<file path="config.mk">
export PLATFORM = asap7
export DESIGN_NAME = ws2812_frame_scheduler_flat
export DESIGN_NICKNAME = d
export VERILOG_FILES = /design/src/rtl/ws2812_frame_scheduler_if.sv /design/src/rtl/ws2812_frame_scheduler.sv /design/src/flat_wrapper.sv
export SDC_FILE = /design/constraint.sdc
export NUM_CORES = 1
export LEC_CHECK = 0
export BUFFER_PORTS_ARGS = -buffer_cell BUFx2_ASAP7_75t_R
export CORE_MARGIN = 0.75
export CORE_UTILIZATION = 50
export CORNER = BC
export CTS_BUF_LIST = BUFx2_ASAP7_75t_R BUFx4_ASAP7_75t_R BUFx8_ASAP7_75t_R
export CTS_CLUSTER_SIZE = 30
export DETAILED_ROUTE_END_ITERATION = 12
export MAX_ROUTING_LAYER = M5
export PLACE_DENSITY = 0.7
export SYNTH_ARGS = -nofsm -noshare
export SYNTH_HDL_FRONTEND = slang
export SYNTH_SLANG_ARGS = --single-unit
</file>
<file path="constraint.sdc">
# times in ps, capacitances in fF
create_clock -name clk -period 1819 [get_ports clk]
set_input_delay 272.85 -clock clk [delete_from_list [all_inputs] [get_ports clk]]
set_output_delay 272.85 -clock clk [all_outputs]
set_load 0.5 [all_outputs]
</file>
<file path="src/rtl/ws2812_frame_scheduler_if.sv">
// ws2812_frame_scheduler_if: start/config, pixel-memory and RGB-controller signals of the frame scheduler
interface ws2812_frame_scheduler_if #(parameter int ADDR_W = 10);
   logic              start;
   logic [ADDR_W:0]   num_leds;
   logic [ADDR_W-1:0] base_addr;
   logic [7:0]        brightness;
   logic              pix_rd;
   logic [ADDR_W-1:0] pix_addr;
   logic [23:0]       pix_data;
   logic [7:0]        r;
   logic [7:0]        g;
   logic [7:0]        b;
   logic [1:0]        command;
   logic              cmd_request;
   logic              data_request;
   logic              busy;
   logic              frame_done;
   modport master (
      output start, num_leds, base_addr, brightness, pix_data, cmd_request, data_request,
      input  pix_rd, pix_addr, r, g, b, command, busy, frame_done
   );
   modport slave (
      input  start, num_leds, base_addr, brightness, pix_data, cmd_request, data_request,
      output pix_rd, pix_addr, r, g, b, command, busy, frame_done
   );
endinterface

</file>
<file path="src/rtl/ws2812_frame_scheduler.sv">
// ws2812_frame_scheduler: per start, reads num_leds pixels, scales them and hands them to the RGB controller
module ws2812_frame_scheduler #(parameter int ADDR_W = 10) (
   input logic                     clk,
   input logic                     rst,
   ws2812_frame_scheduler_if.slave bus
);
   typedef enum logic [2:0] {IDLE, FETCH, CAPTURE, READY, RESET} state_t;
   state_t            state;
   logic [ADDR_W:0]   n;
   logic [ADDR_W:0]   idx;
   logic [ADDR_W:0]   idx_n;
   logic [ADDR_W-1:0] base;
   logic [7:0]        bright;
   logic              consume;
   function automatic logic [7:0] scale(input logic [7:0] c, input logic [7:0] k);
      logic [15:0] p;
      p = {8'd0, c} * ({8'd0, k} + 16'd1);
      return p[15:8];
   endfunction
   assign idx_n   = idx + (ADDR_W+1)'(1);
   assign consume = (bus.cmd_request | bus.data_request) && bus.command == 2'b01;
   always_ff @(posedge clk) begin
      if (rst) begin
         state          <= IDLE;
         n              <= '0;
         idx            <= '0;
         base           <= '0;
         bright         <= '0;
         bus.pix_rd     <= 1'b0;
         bus.pix_addr   <= '0;
         bus.r          <= '0;
         bus.g          <= '0;
         bus.b          <= '0;
         bus.command    <= 2'b00;
         bus.busy       <= 1'b0;
         bus.frame_done <= 1'b0;
      end else begin
         bus.pix_rd     <= 1'b0;
         bus.frame_done <= 1'b0;
         case (state)
            IDLE: if (bus.start) begin
               // a request above 2^ADDR_W has its top bit set; clamp to exactly 2^ADDR_W
               n        <= bus.num_leds[ADDR_W] ? {1'b1, {ADDR_W{1'b0}}} : bus.num_leds;
               base     <= bus.base_addr;
               bright   <= bus.brightness;
               idx      <= '0;
               bus.busy <= 1'b1;
               if (bus.num_leds == '0) begin
                  state       <= RESET;
                  bus.command <= 2'b10;
               end else begin
                  state        <= FETCH;
                  bus.pix_rd   <= 1'b1;
                  bus.pix_addr <= bus.base_addr;
               end
            end
            FETCH: state <= CAPTURE;
            CAPTURE: begin
               bus.r       <= scale(bus.pix_data[23:16], bright);
               bus.g       <= scale(bus.pix_data[15:8], bright);
               bus.b       <= scale(bus.pix_data[7:0], bright);
               bus.command <= 2'b01;
               state       <= READY;
            end
            READY: if (consume) begin
               idx <= idx_n;
               if (idx_n == n) begin
                  state       <= RESET;
                  bus.command <= 2'b10;
               end else begin
                  state        <= FETCH;
                  bus.command  <= 2'b00;
                  bus.pix_rd   <= 1'b1;
                  bus.pix_addr <= base + idx_n[ADDR_W-1:0];
               end
            end
            RESET: if (bus.cmd_request) begin
               state          <= IDLE;
               bus.command    <= 2'b00;
               bus.frame_done <= 1'b1;
               bus.busy       <= 1'b0;
            end
            default: state <= IDLE;
         endcase
      end
   end
endmodule

</file>
<file path="src/flat_wrapper.sv">
// flat-port wrapper written by rule: the top's interface ports become plain ports
module ws2812_frame_scheduler_flat 
#(parameter int ADDR_W = 10)
  (clk, rst, bus_start, bus_num_leds, bus_base_addr, bus_brightness, bus_pix_data, bus_cmd_request, bus_data_request, bus_pix_rd, bus_pix_addr, bus_r, bus_g, bus_b, bus_command, bus_busy, bus_frame_done);
  ws2812_frame_scheduler_if #(.ADDR_W(ADDR_W)) bus_i ();
  input logic clk;
  input logic rst;
  input wire logic [$bits(bus_i.start)-1:0] bus_start;
  input wire logic [$bits(bus_i.num_leds)-1:0] bus_num_leds;
  input wire logic [$bits(bus_i.base_addr)-1:0] bus_base_addr;
  input wire logic [$bits(bus_i.brightness)-1:0] bus_brightness;
  input wire logic [$bits(bus_i.pix_data)-1:0] bus_pix_data;
  input wire logic [$bits(bus_i.cmd_request)-1:0] bus_cmd_request;
  input wire logic [$bits(bus_i.data_request)-1:0] bus_data_request;
  output wire logic [$bits(bus_i.pix_rd)-1:0] bus_pix_rd;
  output wire logic [$bits(bus_i.pix_addr)-1:0] bus_pix_addr;
  output wire logic [$bits(bus_i.r)-1:0] bus_r;
  output wire logic [$bits(bus_i.g)-1:0] bus_g;
  output wire logic [$bits(bus_i.b)-1:0] bus_b;
  output wire logic [$bits(bus_i.command)-1:0] bus_command;
  output wire logic [$bits(bus_i.busy)-1:0] bus_busy;
  output wire logic [$bits(bus_i.frame_done)-1:0] bus_frame_done;
  assign bus_i.start = bus_start;
  assign bus_i.num_leds = bus_num_leds;
  assign bus_i.base_addr = bus_base_addr;
  assign bus_i.brightness = bus_brightness;
  assign bus_i.pix_data = bus_pix_data;
  assign bus_i.cmd_request = bus_cmd_request;
  assign bus_i.data_request = bus_data_request;
  assign bus_pix_rd = bus_i.pix_rd;
  assign bus_pix_addr = bus_i.pix_addr;
  assign bus_r = bus_i.r;
  assign bus_g = bus_i.g;
  assign bus_b = bus_i.b;
  assign bus_command = bus_i.command;
  assign bus_busy = bus_i.busy;
  assign bus_frame_done = bus_i.frame_done;
  ws2812_frame_scheduler #(.ADDR_W(ADDR_W)) u_core (.clk(clk), .rst(rst), .bus(bus_i));
endmodule
</file>
==> metrics.txt, run 1 <==
outcome=completed; final wirelength=3577 µm; post-synthesis cell type count=46; diode count=0; flip-flop and latch area=23.91 µm²; Tcrit/Tclk final=0.4343; GPL Wtd Cong=0.6474; initial core utilization=0.5066; final worst setup slack=1029 ps; sequential share of the synthesized area=0.1425; later-pin clock latency in the skew report=52 ps; Slew HR=0.2855; CTS Buffer Depth=2; via/cell ratio=7.736; min-delay src=u_core.bus.pix_addr[7]; most instantiated cells after synthesis=INVx1, AND2x2, AND3x1; CP startpoint=u_core.bright[1]; synth warn=1; final hold slack=40.19 ps; clock sink count=82; Worst Skew=4.696 ps; ys flop type=DFFHQNx1; wire length per cell=2.222 µm; Hold Path Cell Cnt=1; pre-CTS setup slack=1039 ps; Die H=19.82 µm; Critical Path Sink Type=flip-flop; iteration-0 DRC count of the detailed router=327; Max Cap Viol=0; Pins Over Slew Limit=0; crit path time final=790.1 ps; RSZ-0062 raised after global routing=false; Max FO, Critical Path=32; Synth async-reset ratio=0; Layout area overhead=3.416%; critical path class=reg -> reg; Antenna Nets Post-Route=0; first-pass GRT wire length=5676 µm; CTS tree=built; cts repair resizes=0; hold_buf cts=0; Reg2Reg Setup Slack=1029 ps; largest net degree at the start of global routing=57; endpoints failing setup=0; hold path endpoint=u_core.bus.pix_addr[7]; Hold Path Class=reg -> reg; worst reg2reg path startpoint=u_core.bright[1]; FF-to-FF path depth=17; reg-to-reg endpoint=u_core.bus.r[6]; most frequent cell after synthesis=INVx1; Worst-path clk slew=23 ps; hpwl dp=2628 µm; Post-Syn Instances=1,458; Post-Syn Nets=1,606; area of the multi-input gates=128.2 µm²; top cell type's share of synthesized area=0.1425; placement row count=67; root buffer cell=BUFx4; GRT overflow=0; fill cell count=1,820; via count=12.46k; Cell Area, Synth=167.8 µm²; all-layer global routing usage=0.1460; fraction of layout cells with a size suffix above 1=0.4024; Final Hold Viols=0; Final Power=0.8182 mW; PD cells=4716 nW/µm²; floorplan core area=331.2 µm²; Lkg Pwr=124.0 nW; setup TNS=0 ps; DRT Pass-1 Iters=4; number of I/O port buffers=96; IO Pins=97; die footprint=392.7 µm²; largest area contributor in the netlist=DFFHQNx1; drt drc=0; mean post-synth cell area=0.1151 µm²; CTS H-tree depth=3; Nets=1,619; startpoint types=flip-flop; fmax=1266 MHz; worst slew pin tran=228.7 ps; Setup Fix Bufs, Post-CTS=0; worst endpoint required time=1861 ps; Synth Register Bits=82; Die W=19.82 µm; vias in the first global route=11.20k; total CTS buffers=9; CP Data Arrival Time=832 ps; top cells by area, synth=DFFHQNx1, FAx1, XNOR2x2, AND2x2, AND3x1; Max rail drop VDD=1.454 mV
routing by layer:
layer	routed length [µm]	track usage	part of all wire	vias up
M1	-	-	-	4729
M2	1466	0.2957	0.41	6880
M3	1601	0.2034	0.45	771
M4	423	0.02600	0.12	75
M5	86	0.02438	0.024	0
M6	0	-	0	0
M7	0	-	0	-
state kept, by name, indices dropped and copies added, names as in the netlist, 8 cells and up:
register and cells:
u_core.n 11, u_core.bus.r 8, u_core.bus.b 8, u_core.idx 11
u_core.base 10, u_core.bright 8, u_core.bus.pix_addr 10, u_core.bus.g 8
critical path, cell delays in order (launching register included):
cell and delay, ps:
DFFHQNx1 110, OR5x1 115, OAI21x1 75, AND2x2 41, NAND2x1 15, FAx1 44, FAx1 37, INVx1 16
FAx1 30, INVx1 14, FAx1 83, AND3x1 33, AOI211x1 26, AOI21x1 19, AO211x2 31, OA31x2 27
AND5x1 27, AO221x1 15
placed cells by master (no fill, tap or decap), types with 5 or more instances in the layout:
cell      instances
AND2x2          123
AND3x1           95
AND4x1           15
AO211x2           5
AO21x1           83
AO221x1          12
AO222x2           5
AO22x1           10
AO32x1           14
AOI211x1         14
AOI21x1          27
BUFx2            97
BUFx4             9
DFFHQNx1         82
FAx1             90
INVx1           190
MAJx2            45
NAND2x1          92
NOR2x1           53
OA211x2          64
OA21x2           61
OA22x2            5
OA31x2            6
OAI21x1          17
OAI22x1           7
OR2x2            37
OR3x1            45
OR4x1            12
XNOR2x2          92
XOR2x2           26
worst max-delay path by stage:
stage	endpoint	slack (ps)	cells after the start
2_1_floorplan	u_core.bus.r[6]	1077	17
3_5_place_dp	u_core.bus.r[6]	1039	20
4_1_cts	u_core.bus.r[6]	1043	17
6_report	u_core.bus.r[6]	1029	17
3_3_place_gp	u_core.bus.r[6]	1045	20
5_1_grt	u_core.bus.r[6]	1000	17
power breakdown:
part           switching (mW)  internal, mW
registers              0.0201        0.0992
logic                   0.325         0.329
clock network          0.0279        0.0169
total                   0.373         0.445
through the flow:
stage,std cells,area (µm²),util
after global placement,1594,171.7,0.5184
after detailed placement,1594,171.7,0.5184
after CTS,1610,173.5,0.5239
final,1610,173.5,0.5239
after global routing,1610,173.5,0.5239
after floorplan,1458,167.8,-
cells by family after synthesis:
group,synth area share
and+or+nand+nor,0.2660
adders and majority gates,0.1447
DFF,0.1425
AOI/OAI and AO/OA,0.2366
buffers and inverters,0.09317
xor gates and xnor gates,0.1170
cell type report:
type | instances | share of cell area
repair buffers | 99 | 0.04185
inverters | 191 | 0.04824
well taps | 134 | 0.02252
flip-flops and latches | 82 | 0.1378
multi-input cells | 1088 | 0.7391
clock buffers | 11 | 0.006723
clock inverters | 5 | 0.003782
Power figures use the tool's default switching activity.
==> inputs of run 2 (changes only) <==
--- a/config.mk
+++ b/config.mk
@@ -13,7 +13,7 @@
 export CTS_CLUSTER_SIZE = 30
 export DETAILED_ROUTE_END_ITERATION = 12
 export MAX_ROUTING_LAYER = M5
-export PLACE_DENSITY = 0.7
+export PLACE_DENSITY = 0.73
 export SYNTH_ARGS = -nofsm -noshare
 export SYNTH_HDL_FRONTEND = slang
 export SYNTH_SLANG_ARGS = --single-unit
==> constraint.sdc (replaced) <==
# times in ps, capacitances in fF
create_clock -name clk -period 723 [get_ports clk]
set_input_delay 108.45 -clock clk [delete_from_list [all_inputs] [get_ports clk]]
set_output_delay 108.45 -clock clk [all_outputs]
set_load 0.5 [all_outputs]
==> metrics.txt, run 2 (synthesized netlist as in run 1, its figures left out) <==
startpoint types=flip-flop; Die H=19.82 µm; setup TNS=0 ps; outcome=completed; first-pass GRT wire length=5819 µm; Max Cap Viol=0; placement row count=67; Final Hold Viols=0; endpoints failing setup=0; CTS H-tree depth=3; CTS Buffer Depth=2; drt drc=0; Core Util, Final=0.5273; Max rail drop VDD=3.851 mV; Antenna Nets Post-Route=0; GRT overflow=0; largest net degree at the start of global routing=56; Die W=19.82 µm; Nets=1,627; diode count=0; all-layer global routing usage=0.1489; worst slew pin tran=235.3 ps; final hold slack=41.42 ps; PD cells=11,820 nW/µm²; total CTS buffers=9; IO Pins=97; final instance area=174.6 µm²; DRT Pass-1 Iters=4; floorplan core area=331.2 µm²; Critical Path Sink Type=flip-flop; cts repair resizes=0; pre-CTS setup slack=69.08 ps; hpwl dp=2750 µm; critical path class=reg -> reg; fmax=1517 MHz; Final Power=2.064 mW; Slew HR=0.2646; worst endpoint required time=766 ps; CP Data Arrival Time=702 ps; final worst setup slack=63.64 ps; iteration-0 DRC count of the detailed router=307; most frequent cells in the layout=INVx1, AND2x2, BUFx2, AND3x1; initial core utilization=0.5066; Max FO, Critical Path=15; fill cell count=1,815; Regs by FF count=u_core.idx x11, u_core.n x11; number of I/O port buffers=96; final wirelength=3640 µm; non-filler cells, final=1,618; Lkg Pwr=124.9 nW; leading cell type in the layout, fill and taps excluded=INVx1; fraction of layout cells with a size suffix above 1=0.4057; Layout area overhead=4.094%; Worst-path clk slew=25 ps; Pins Over Slew Limit=0; die footprint=392.7 µm²; Area after DPL=172.4 µm²; GPL Wtd Cong=0.6427; hold_buf cts=0; Inst Count DP=1,602; wire length per cell=2.250 µm; CTS tree=built; vias in the first global route=11.63k; RSZ-0062 raised after global routing=false; via/cell ratio=7.847; Worst Skew=5.792 ps; later-pin clock latency in the skew report=53 ps; root buffer cell=BUFx4; crit path time final=659.4 ps; clock sink count=82; Tcrit/Tclk final=0.9120; via count=12.70k; Setup Fix Bufs, Post-CTS=0; Hold Path Class=reg -> reg
## run 2: worst paths after layout
path	start	depth (start not counted)	slack [ps]	endpoint
min	u_core.bus.pix_addr[0]	1	41	u_core.bus.pix_addr[0]
max	u_core.bright[3]	17	64	u_core.bus.r[6]
max reg2reg	u_core.bright[3]	17	64	u_core.bus.r[6]
min reg2reg	u_core.bus.pix_addr[0]	1	41	u_core.bus.pix_addr[0]
## run 2: power by group
group | total, mW | switching [mW] | internal [mW]
Clock | 0.116 | 0.0777 | 0.0381
Combinational | 1.66 | 0.829 | 0.829
Sequential | 0.291 | 0.0411 | 0.249
## run 2: worst max-delay path: stages (launching register included)
cell	delay, ps
DFFHQNx1	61
OR5x1	70
OR3x2	49
AND2x2	35
NAND2x1	17
FAx1	48
FAx1	37
INVx1	16
FAx1	31
INVx1	14
FAx1	84
AND3x1	33
AOI211x1	25
AOI21x1	20
AO211x2	31
OA31x2	27
AND5x1	28
AO221x1	15
## run 2: layout make-up
class,instances,area (µm²),area share
multi-input combinational,1088,128.2,0.7342
tap,134,3.907,0.02238
clock inverter,7,1.341,0.007681
inverter,191,8.369,0.04793
timing repair buffer,107,7.961,0.04559
clock buffer,9,0.9185,0.005260
sequential,82,23.91,0.1369
## run 2: per-layer routing
metal / global-route usage / vias to the layer above / share of wire / wire length, µm
M1: - / 4746 / - / -
M2: 0.2863 / 6983 / 0.38 / 1387
M3: 0.2197 / 853 / 0.47 / 1700
M4: 0.02962 / 114 / 0.13 / 460
M5: 0.02239 / 0 / 0.025 / 91
M6: - / 0 / 0 / 0
M7: - / - / 0 / 0
